<file path="config.mk">
export PLATFORM = asap7
export DESIGN_NAME = execute_divider_flat
export DESIGN_NICKNAME = d
export VERILOG_FILES = /design/src/rtl/execute_divider_if.sv /design/src/rtl/execute_divider.sv /design/src/flat_wrapper.sv
export SDC_FILE = /design/constraint.sdc
export NUM_CORES = 1
export LEC_CHECK = 0
export CORE_ASPECT_RATIO = 1.5
export CORE_MARGIN = 0.5
export CORE_UTILIZATION = 42
export CORNER = WC
export DETAILED_ROUTE_END_ITERATION = 6
export DONT_BUFFER_PORTS = 1
export PLACE_DENSITY = 0.6
export REMOVE_ABC_BUFFERS = 1
export SETUP_SLACK_MARGIN = 5.0
export SYNTH_ARGS = -nofsm -noshare
export SYNTH_HDL_FRONTEND = slang
export SYNTH_SLANG_ARGS = --single-unit
</file>
<file path="constraint.sdc">
# times in ps, capacitances in fF
create_clock -name clock -period 841 [get_ports clock]
set_clock_uncertainty 10 [all_clocks]
set_input_delay 84.1 -clock clock [delete_from_list [all_inputs] [get_ports clock]]
set_output_delay 84.1 -clock clock [all_outputs]
set_load 5 [all_outputs]
</file>
<file path="src/rtl/execute_divider_if.sv">
// execute_divider_if: operand/result handshake bundle between the execute stage and the divider.
interface execute_divider_if #(
    parameter int WIDTH    = 32,
    parameter int REG_BITS = 5
);
    logic                flush;
    logic                in_valid;
    logic                in_hold;
    logic                is_signed;
    logic [WIDTH-1:0]    left_value;
    logic [WIDTH-1:0]    right_value;
    logic [REG_BITS-1:0] destination_register;
    logic                out_valid;
    logic                out_hold;
    logic [WIDTH-1:0]    quotient;
    logic [WIDTH-1:0]    remainder;
    logic [REG_BITS-1:0] out_destination_register;
    logic [3:0]          flags;
    modport master (
        output flush, in_valid, is_signed, left_value, right_value, destination_register, out_hold,
        input  in_hold, out_valid, quotient, remainder, out_destination_register, flags
    );
    modport slave (
        input  flush, in_valid, is_signed, left_value, right_value, destination_register, out_hold,
        output in_hold, out_valid, quotient, remainder, out_destination_register, flags
    );
endinterface

</file>
<file path="src/rtl/execute_divider.sv">
// execute_divider: radix-2 restoring signed/unsigned divider with valid/hold handshakes.
// Optional EXECUTE_DIVIDER_EARLY_OUT_EN skips the dividend's leading zeros.
module execute_divider #(
    parameter int WIDTH    = 32,
    parameter int REG_BITS = 5
) (
    input logic              clock,
    input logic              reset_n,
    execute_divider_if.slave bus
);
    localparam int CW = $clog2(WIDTH + 1);
    typedef enum logic [1:0] {S_IDLE, S_BUSY, S_FIXUP, S_DONE} state_t;
    state_t              r_state, w_next;
    logic [WIDTH-1:0]    r_dvd, r_dvs, r_rem, r_quo, r_rmd;
    logic [REG_BITS-1:0] r_dest;
    logic [3:0]          r_flags;
    logic [CW-1:0]       r_cnt, w_n;
    logic                r_qneg, r_rneg;
    logic                w_accept, w_lneg, w_rneg, w_dz, w_ovf, w_special, w_qbit;
    logic [WIDTH-1:0]    w_lmag, w_rmag, w_start, w_fq, w_fr;
    logic [WIDTH:0]      w_trial, w_diff;

    assign w_accept  = r_state == S_IDLE && bus.in_valid && !bus.flush;
    assign w_lneg    = bus.is_signed && bus.left_value[WIDTH-1];
    assign w_rneg    = bus.is_signed && bus.right_value[WIDTH-1];
    assign w_lmag    = w_lneg ? -bus.left_value : bus.left_value;
    assign w_rmag    = w_rneg ? -bus.right_value : bus.right_value;
    assign w_dz      = bus.right_value == '0;
    assign w_ovf     = bus.is_signed && bus.left_value == {1'b1, {(WIDTH-1){1'b0}}} && bus.right_value == '1;
    assign w_special = w_dz || w_ovf;
`ifdef EXECUTE_DIVIDER_EARLY_OUT_EN
    // Iteration count is the dividend's significant bit length; the magnitude is left-aligned to match.
    always_comb begin
        w_n = CW'(1);
        for (int i = 0; i < WIDTH; i++)
            if (w_lmag[i]) w_n = CW'(i + 1);
    end
    assign w_start = w_lmag << (WIDTH - int'(w_n));
`else
    assign w_n     = CW'(WIDTH);
    assign w_start = w_lmag;
`endif
    assign w_trial = {r_rem, r_dvd[WIDTH-1]};
    assign w_diff  = w_trial - {1'b0, r_dvs};
    assign w_qbit  = !w_diff[WIDTH];
    assign w_fq    = r_qneg ? -r_dvd : r_dvd;
    assign w_fr    = r_rneg ? -r_rem : r_rem;

    always_ff @(posedge clock or negedge reset_n)
        if (!reset_n) r_state <= S_IDLE;
        else          r_state <= w_next;

    always_comb begin
        w_next = r_state;
        case (r_state)
            S_IDLE:  if (w_accept) w_next = w_special ? S_DONE : S_BUSY;
            S_BUSY:  if (r_cnt == CW'(1)) w_next = S_FIXUP;
            S_FIXUP: w_next = S_DONE;
            S_DONE:  if (!bus.out_hold) w_next = S_IDLE;
            default: w_next = S_IDLE;
        endcase
        if (bus.flush) w_next = S_IDLE;
    end

    always_comb begin
        bus.out_valid = r_state == S_DONE;
        bus.in_hold   = bus.in_valid && r_state != S_IDLE;
    end

    assign bus.quotient                 = r_quo;
    assign bus.remainder                = r_rmd;
    assign bus.flags                    = r_flags;
    assign bus.out_destination_register = r_dest;

    // r_dvd shifts the dividend out while quotient bits shift in; it holds the quotient magnitude at FIXUP.
    always_ff @(posedge clock or negedge reset_n) begin
        if (!reset_n) begin
            r_dvd   <= '0;
            r_dvs   <= '0;
            r_rem   <= '0;
            r_quo   <= '0;
            r_rmd   <= '0;
            r_dest  <= '0;
            r_flags <= '0;
            r_cnt   <= '0;
            r_qneg  <= 1'b0;
            r_rneg  <= 1'b0;
        end else if (w_accept) begin
            r_dest <= bus.destination_register;
            r_qneg <= w_lneg ^ w_rneg;
            r_rneg <= w_lneg;
            r_dvd  <= w_start;
            r_dvs  <= w_rmag;
            r_rem  <= '0;
            r_cnt  <= w_n;
            if (w_special) begin
                r_quo   <= w_dz ? '1 : bus.left_value;
                r_rmd   <= w_dz ? bus.left_value : '0;
                r_flags <= 4'b0110;
            end
        end else if (r_state == S_BUSY && !bus.flush) begin
            r_rem <= w_qbit ? w_diff[WIDTH-1:0] : w_trial[WIDTH-1:0];
            r_dvd <= {r_dvd[WIDTH-2:0], w_qbit};
            r_cnt <= r_cnt - CW'(1);
        end else if (r_state == S_FIXUP && !bus.flush) begin
            r_quo   <= w_fq;
            r_rmd   <= w_fr;
            r_flags <= {1'b0, w_fq[WIDTH-1], 1'b0, w_fq == '0};
        end
    end
endmodule
</file>
<file path="src/flat_wrapper.sv">
// flat-port wrapper written by rule: the top's interface ports become plain ports
module execute_divider_flat 
#(
    parameter int WIDTH    = 32,
    parameter int REG_BITS = 5
)
  (clock, reset_n, bus_flush, bus_in_valid, bus_is_signed, bus_left_value, bus_right_value, bus_destination_register, bus_out_hold, bus_in_hold, bus_out_valid, bus_quotient, bus_remainder, bus_out_destination_register, bus_flags);
  execute_divider_if #(.WIDTH(WIDTH), .REG_BITS(REG_BITS)) bus_i ();
  input logic clock;
  input logic reset_n;
  input wire logic [$bits(bus_i.flush)-1:0] bus_flush;
  input wire logic [$bits(bus_i.in_valid)-1:0] bus_in_valid;
  input wire logic [$bits(bus_i.is_signed)-1:0] bus_is_signed;
  input wire logic [$bits(bus_i.left_value)-1:0] bus_left_value;
  input wire logic [$bits(bus_i.right_value)-1:0] bus_right_value;
  input wire logic [$bits(bus_i.destination_register)-1:0] bus_destination_register;
  input wire logic [$bits(bus_i.out_hold)-1:0] bus_out_hold;
  output wire logic [$bits(bus_i.in_hold)-1:0] bus_in_hold;
  output wire logic [$bits(bus_i.out_valid)-1:0] bus_out_valid;
  output wire logic [$bits(bus_i.quotient)-1:0] bus_quotient;
  output wire logic [$bits(bus_i.remainder)-1:0] bus_remainder;
  output wire logic [$bits(bus_i.out_destination_register)-1:0] bus_out_destination_register;
  output wire logic [$bits(bus_i.flags)-1:0] bus_flags;
  assign bus_i.flush = bus_flush;
  assign bus_i.in_valid = bus_in_valid;
  assign bus_i.is_signed = bus_is_signed;
  assign bus_i.left_value = bus_left_value;
  assign bus_i.right_value = bus_right_value;
  assign bus_i.destination_register = bus_destination_register;
  assign bus_i.out_hold = bus_out_hold;
  assign bus_in_hold = bus_i.in_hold;
  assign bus_out_valid = bus_i.out_valid;
  assign bus_quotient = bus_i.quotient;
  assign bus_remainder = bus_i.remainder;
  assign bus_out_destination_register = bus_i.out_destination_register;
  assign bus_flags = bus_i.flags;
  execute_divider #(.WIDTH(WIDTH), .REG_BITS(REG_BITS)) u_core (.clock(clock), .reset_n(reset_n), .bus(bus_i));
endmodule
</file>
==> impl_metrics.yaml, run 1 <==
floorplanning:
  core_um2: 488
  fp-row-count: 100
  die_y_um: 28.3
  io_pins: 150
  fp.dieArea_um2: 542
  dieWidth_um: 19.2
  start_util_pct: 42.6
clocking:
  cts_setup_buffers: 0
  numCtsBuffers: 17
  clkTransAtPathRegs_ps: 22
  cts_sinks: 178
  ctsHtreeMaxLevel: 4
  worstSkewPairLatency_ps: 117
  clk_path_buf_depth: 2
  cts_tree: "done"
  cts-root-buf: "BUFx8"
yosys:
  yosysTopAreaCell: "DFFASRHQNx1"
  synth.most_common_cell: "DFFASRHQNx1"
  synth-async-reset-ratio_pct: 100
  syn_area_um2: 208
  syn_avg_cell_area_um2: 0.133
  netlist_top_cells_count: "DFFASRHQNx1, AO21x1, INVx1, BUFx2, XNOR2x2"
  syn_inst: 1561
  yosysWarningCount: 1
  synth.ff_latch_count: 178
  dominantRegCellSynth: "DFFASRHQNx1"
  synth_top_area_share_pct: 32.4
  synth_cell_types: 41
  yosysSeqAreaShare_pct: 32.4
  ys_top_cells_by_area: "DFFASRHQNx1, XNOR2x2, AO21x1"
sta:
  worst_slew_pin_slew_ps: 226
  drv_slew: 0
  hold_violations: 0
  max_freq_ghz: 1.31
  rsz0062_at_grt: "no"
  setup_viol: 0
  maxSlewHeadroom_pct: 29.3
  finalCriticalPeriod_ps: 765
  worst_slack_ps: 76.5
  finalSetupTns_ps: 0
  period_share_pct: 90.9
global_routing:
  grt_remaining_overflow: 0
  grt_usage_pct: 11.6
  grt_max_degree: 179
  grt_pass1_vias: 13819
  grt_first_pass_wirelength_um: 7780
drt:
  drt-total-wl_um: 5280
  drc_errors: 0
  detail-route-antenna-nets: 0
  dr_wl_m4_um: 429
  drt_iter0_drc: 477
  via_count: 15722
  wl_m3_um: 2840
  viasPerCell: 8.07
  wl_m2_um: 1860
  firstDrtPassIters: 6
  post_drt_wl_per_cell_um: 2.71
power:
  power_mw: 1.24
  power_density_mw_per_mm2: 5420
  leakagePower_nw: 2460
  irDropWorstVdd_uv: 1930
finish:
  nets: 1812
  diodes: 0
  syn2layout_area_growth_pct: 10.2
  drive_gt1_share_pct: 35.0
worst_setup_path:
  crit_path_end_kind: "flip-flop"
  critical_path_class: "reg -> reg"
  startpoint_type: "flip-flop"
  crit_required_ps: 913
  critPathMaxFanout: 9
  r2r_slack_ps: 76
  crit_arrival_ps: 836
flow_run:
  maxCapViolCount: 0
placement:
  port_buffers: 0
  hpwl_um: 3900
  globalplace.congestion: 0.607
  dp_slack_ps: 25.4
outcome:
  status: "finished, final reports clean"
min_path:
  hold_class: "in -> reg"
==> per-layer routing <==
metal	vias up	track usage, %	part of all wire, %
M1	5657	-	-
M2	9023	25.5	35
M3	908	26.2	54
M4	130	1.77	8.1
M5	4	2.77	2.8
M6	0	0	0.057
M7	-	0	0
==> area by class of cell <==
| type | count | area, um2 |
|---|---|---|
| inverter | 132 | 5.77 |
| timing repair buffer | 111 | 9.62 |
| tap | 200 | 5.83 |
| sequential | 178 | 67.5 |
| clock buffer | 20 | 5.63 |
| clock inverter | 12 | 2.04 |
| fill | 2607 | 259 |
| tie | 179 | 7.83 |
| multi-input combinational | 1117 | 125 |
==> kinds of logic after synthesis <==
| kind of cell | synth area share, % |
|---|---|
| compound gates | 27.5 |
| simple gates | 18.1 |
| buf+inv | 7.44 |
| flops | 32.4 |
| xor+xnor | 13.3 |
| fa+ha+maj | 1.23 |
| other cells | 0.0421 |
==> placed cells by master, fill, tap and decap left out, drive strengths merged <==
cell type,netlist,layout
AO22,9,9
AOI22,2,2
AND4,20,20
DFFASRHQN,178,178
AO211,1,1
XOR2,48,48
FA,1,1
OA221,1,1
NOR3,1,1
OAI21,37,37
AND3,66,66
OR5,7,7
NAND3,1,1
AO31,7,7
OA31,1,1
AO221,38,38
OA211,46,46
AO222,3,3
INV,132,140
OR4,15,15
AOI21,22,22
AOI211,4,4
AOI221,2,2
CKINVDC,0,4
NAND2,88,88
AND2,79,79
OR3,74,74
MAJ,18,18
OA21,109,109
TIELO,1,1
OA22,2,2
OR2,30,30
XNOR2,124,124
TIEHI,1,178
AO21,163,163
OAI22,32,32
AND5,14,14
BUF,132,131
AO32,31,31
NOR2,21,21
==> flip-flops by register name, summed over array words and instances (netlist names) <==
register / cells
u_core.r_dvd: 32
u_core.r_qneg: 1
u_core.bus.quotient: 32
u_core.r_rneg: 1
u_core.r_dvs: 32
u_core.bus.flags: 3
u_core.r_state: 2
u_core.r_rem: 32
u_core.bus.remainder: 32
u_core.bus.out_destination_register: 5
u_core.r_cnt: 6
==> power by group <==
part	internal (mW)	leakage [nW]	switching [mW]	total [mW]
clock	0.118	141	0.0892	0.208
sequential	0.295	405	0.0876	0.383
combinational	0.314	1920	0.337	0.652
==> path summary, 6_finish.rpt <==
check,startpoint,endpoint,depth (start not counted)
max,u_core.r_rem[0],u_core.bus.remainder[26],10
min,bus_left_value[24],u_core.r_dvd[24],2
max reg2reg,u_core.r_rem[0],u_core.bus.remainder[26],10
min reg2reg,u_core.bus.flags[0],u_core.bus.flags[0],1
max in group asynchronous,reset_n,u_core.r_dvd[29],5
min in group asynchronous,reset_n,u_core.r_dvs[11],3
==> per-stage QoR <==
stage	std cells	util, %	instance area, um2	hold WS (ps)
after floorplan	1606	-	206	45.9
after CTS	1940	46.6	228	0.127
after detailed placement	1847	44.1	215	53.3
final	1949	46.9	229	4.30
after global routing	1949	46.9	229	0.375
after global placement	1847	44.1	215	53.6
==> worst max-delay path, stage by stage (launching register included) <==
cell	delay, ps
DFFASRHQNx1	135
AND5x1	94
AND5x1	87
AND3x1	64
AND5x1	85
AO21x1	61
OAI21x1	37
AO21x1	42
XNOR2x2	44
AO221x1	36
OA21x2	32
==> timing repair <==
item                                    CTS  global route
endpoints found under the setup margin    0             0
hold endpoints to repair                261            67
hold buffers                             61             7
(Power assumes the default switching activity.)
==> run 2: changes to the inputs <==
- CELL_PAD_IN_SITES_DETAIL_PLACEMENT: not set -> 0
- CELL_PAD_IN_SITES_GLOBAL_PLACEMENT: not set -> 1
- PLACE_DENSITY: 0.6 -> 0.71
==> impl_metrics.yaml, run 2 (synthesized netlist as in run 1, its figures left out) <==
power:
  leakagePower_nw: 2470
  power_density_mw_per_mm2: 5450
  irDropWorstVdd_uv: 1940
  power_mw: 1.25
finish:
  fill_cells: 2577
  nets: 1817
  multi_input_area_um2: 125
  fin_cells: 1954
  syn2layout_area_growth_pct: 10.7
  drive_gt1_share_pct: 35.2
  regArea_um2: 67.5
  diodes: 0
  layout_common_cells: "DFFASRHQNx1, TIEHIx1, AO21x1"
  fin_area_um2: 230
floorplanning:
  fp.dieArea_um2: 542
  die_y_um: 28.3
  fp-row-count: 100
  dieWidth_um: 19.2
  core_um2: 488
  start_util_pct: 42.6
  io_pins: 150
global_routing:
  grt_first_pass_wirelength_um: 7760
  grt_usage_pct: 11.5
  grt_remaining_overflow: 0
  grt_max_degree: 179
  grt_pass1_vias: 13721
sta:
  maxSlewHeadroom_pct: 24.5
  max_freq_ghz: 1.31
  rsz0062_at_grt: "no"
  setup_viol: 0
  worst_slew_pin_slew_ps: 242
  hold_violations: 0
  finalCriticalPeriod_ps: 762
  drv_slew: 0
  period_share_pct: 90.6
drt:
  dr_wl_m4_um: 413
  wl_m3_um: 2840
  drc_errors: 0
  drt-total-wl_um: 5230
  post_drt_wl_per_cell_um: 2.67
  viasPerCell: 7.98
  via_count: 15593
  detail-route-antenna-nets: 0
  drt_iter0_drc: 377
  wl_m2_um: 1820
  firstDrtPassIters: 4
placement:
  placed_area_um2: 215
  port_buffers: 0
  dp_cells: 1844
  globalplace.congestion: 0.580
  hpwl_um: 3870
worst_setup_path:
  startpoint_type: "flip-flop"
  crit_path_end_kind: "flip-flop"
  crit_required_ps: 911
  reg2regPathDepth: 13
  crit_arrival_ps: 832
  critPathMaxFanout: 11
  crit_start: "u_core.r_dvs[0]"
  endpoint: "u_core.r_rem[13]"
  r2r-end: "u_core.r_rem[13]"
  crit-reg2reg-launch: "u_core.r_dvs[0]"
  critical_path_class: "reg -> reg"
  r2r_slack_ps: 79
clocking:
  cts_sinks: 178
  cts_tree: "done"
  ctsHtreeMaxLevel: 4
  clkTransAtPathRegs_ps: 23
  hold_buffers: 64
  worstSkewPairLatency_ps: 117
  numCtsBuffers: 17
  cts-root-buf: "BUFx8"
  clk_path_buf_depth: 2
  cts_setup_buffers: 0
min_path:
  hold_start: "bus_right_value[21]"
  hold_class: "in -> reg"
outcome:
  status: "finished, final reports clean"
flow_run:
  maxCapViolCount: 0
[run 2: worst max-delay path, stage by stage (launching register included)]
cell	delay (ps)
DFFASRHQNx1	93
INVx1	35
AND2x2	41
FAx1	35
MAJx2	56
OA211x2	50
OR2x2	46
AOI22x1	49
AO21x1	51
AND3x1	48
BUFx2	59
OR2x2	67
AND4x1	53
OR3x1	26
[run 2: layout make-up]
class | instances | share of cell area [%]
tie | 179 | 3.40
clock buffer | 18 | 2.39
clock inverter | 14 | 1.32
inverter | 132 | 2.51
sequential | 178 | 29.3
timing repair buffer | 116 | 4.22
multi-input combinational | 1117 | 54.3
tap | 200 | 2.53
[run 2: worst min-delay path by stage]
stage,end,slack (ps),cells after the start
6_report,u_core.r_dvs[21],4,3
5_1_grt,u_core.r_dvs[26],0.006,2
4_1_cts,u_core.bus.quotient[26],0.3,2
3_5_place_dp,u_core.r_dvs[2],51,0
3_3_place_gp,u_core.r_dvs[2],51,0
2_1_floorplan,u_core.bus.flags[0],46,0
[run 2: through the flow]
stage | util, % | hold slack [ps] | TNS [ps] | setup slack, ps
after detailed placement | 44.0 | 51.0 | 0 | 39.9
after global routing | 47.1 | 0.00636 | 0 | 61.4
after CTS | 46.8 | 0.346 | 0 | 85.5
after global placement | 44.0 | 51.0 | 0 | 45.2
final | 47.1 | 4.24 | 0 | 79.2
after floorplan | - | 45.9 | -35928 | -451
[run 2: layer usage]
| metal | global-route usage, % | share of wire, % |
|---|---|---|
| M2 | 24.5 | 35 |
| M3 | 26.2 | 54 |
| M4 | 2.25 | 7.9 |
| M5 | 2.71 | 2.8 |
| M6 | 0 | 0.096 |
| M7 | 0 | 0 |
[run 2: power by group]
part | internal (mW) | switching, mW
Clock | 0.122 | 0.0990
Combinational | 0.313 | 0.336
Sequential | 0.295 | 0.0860
Total | 0.730 | 0.521
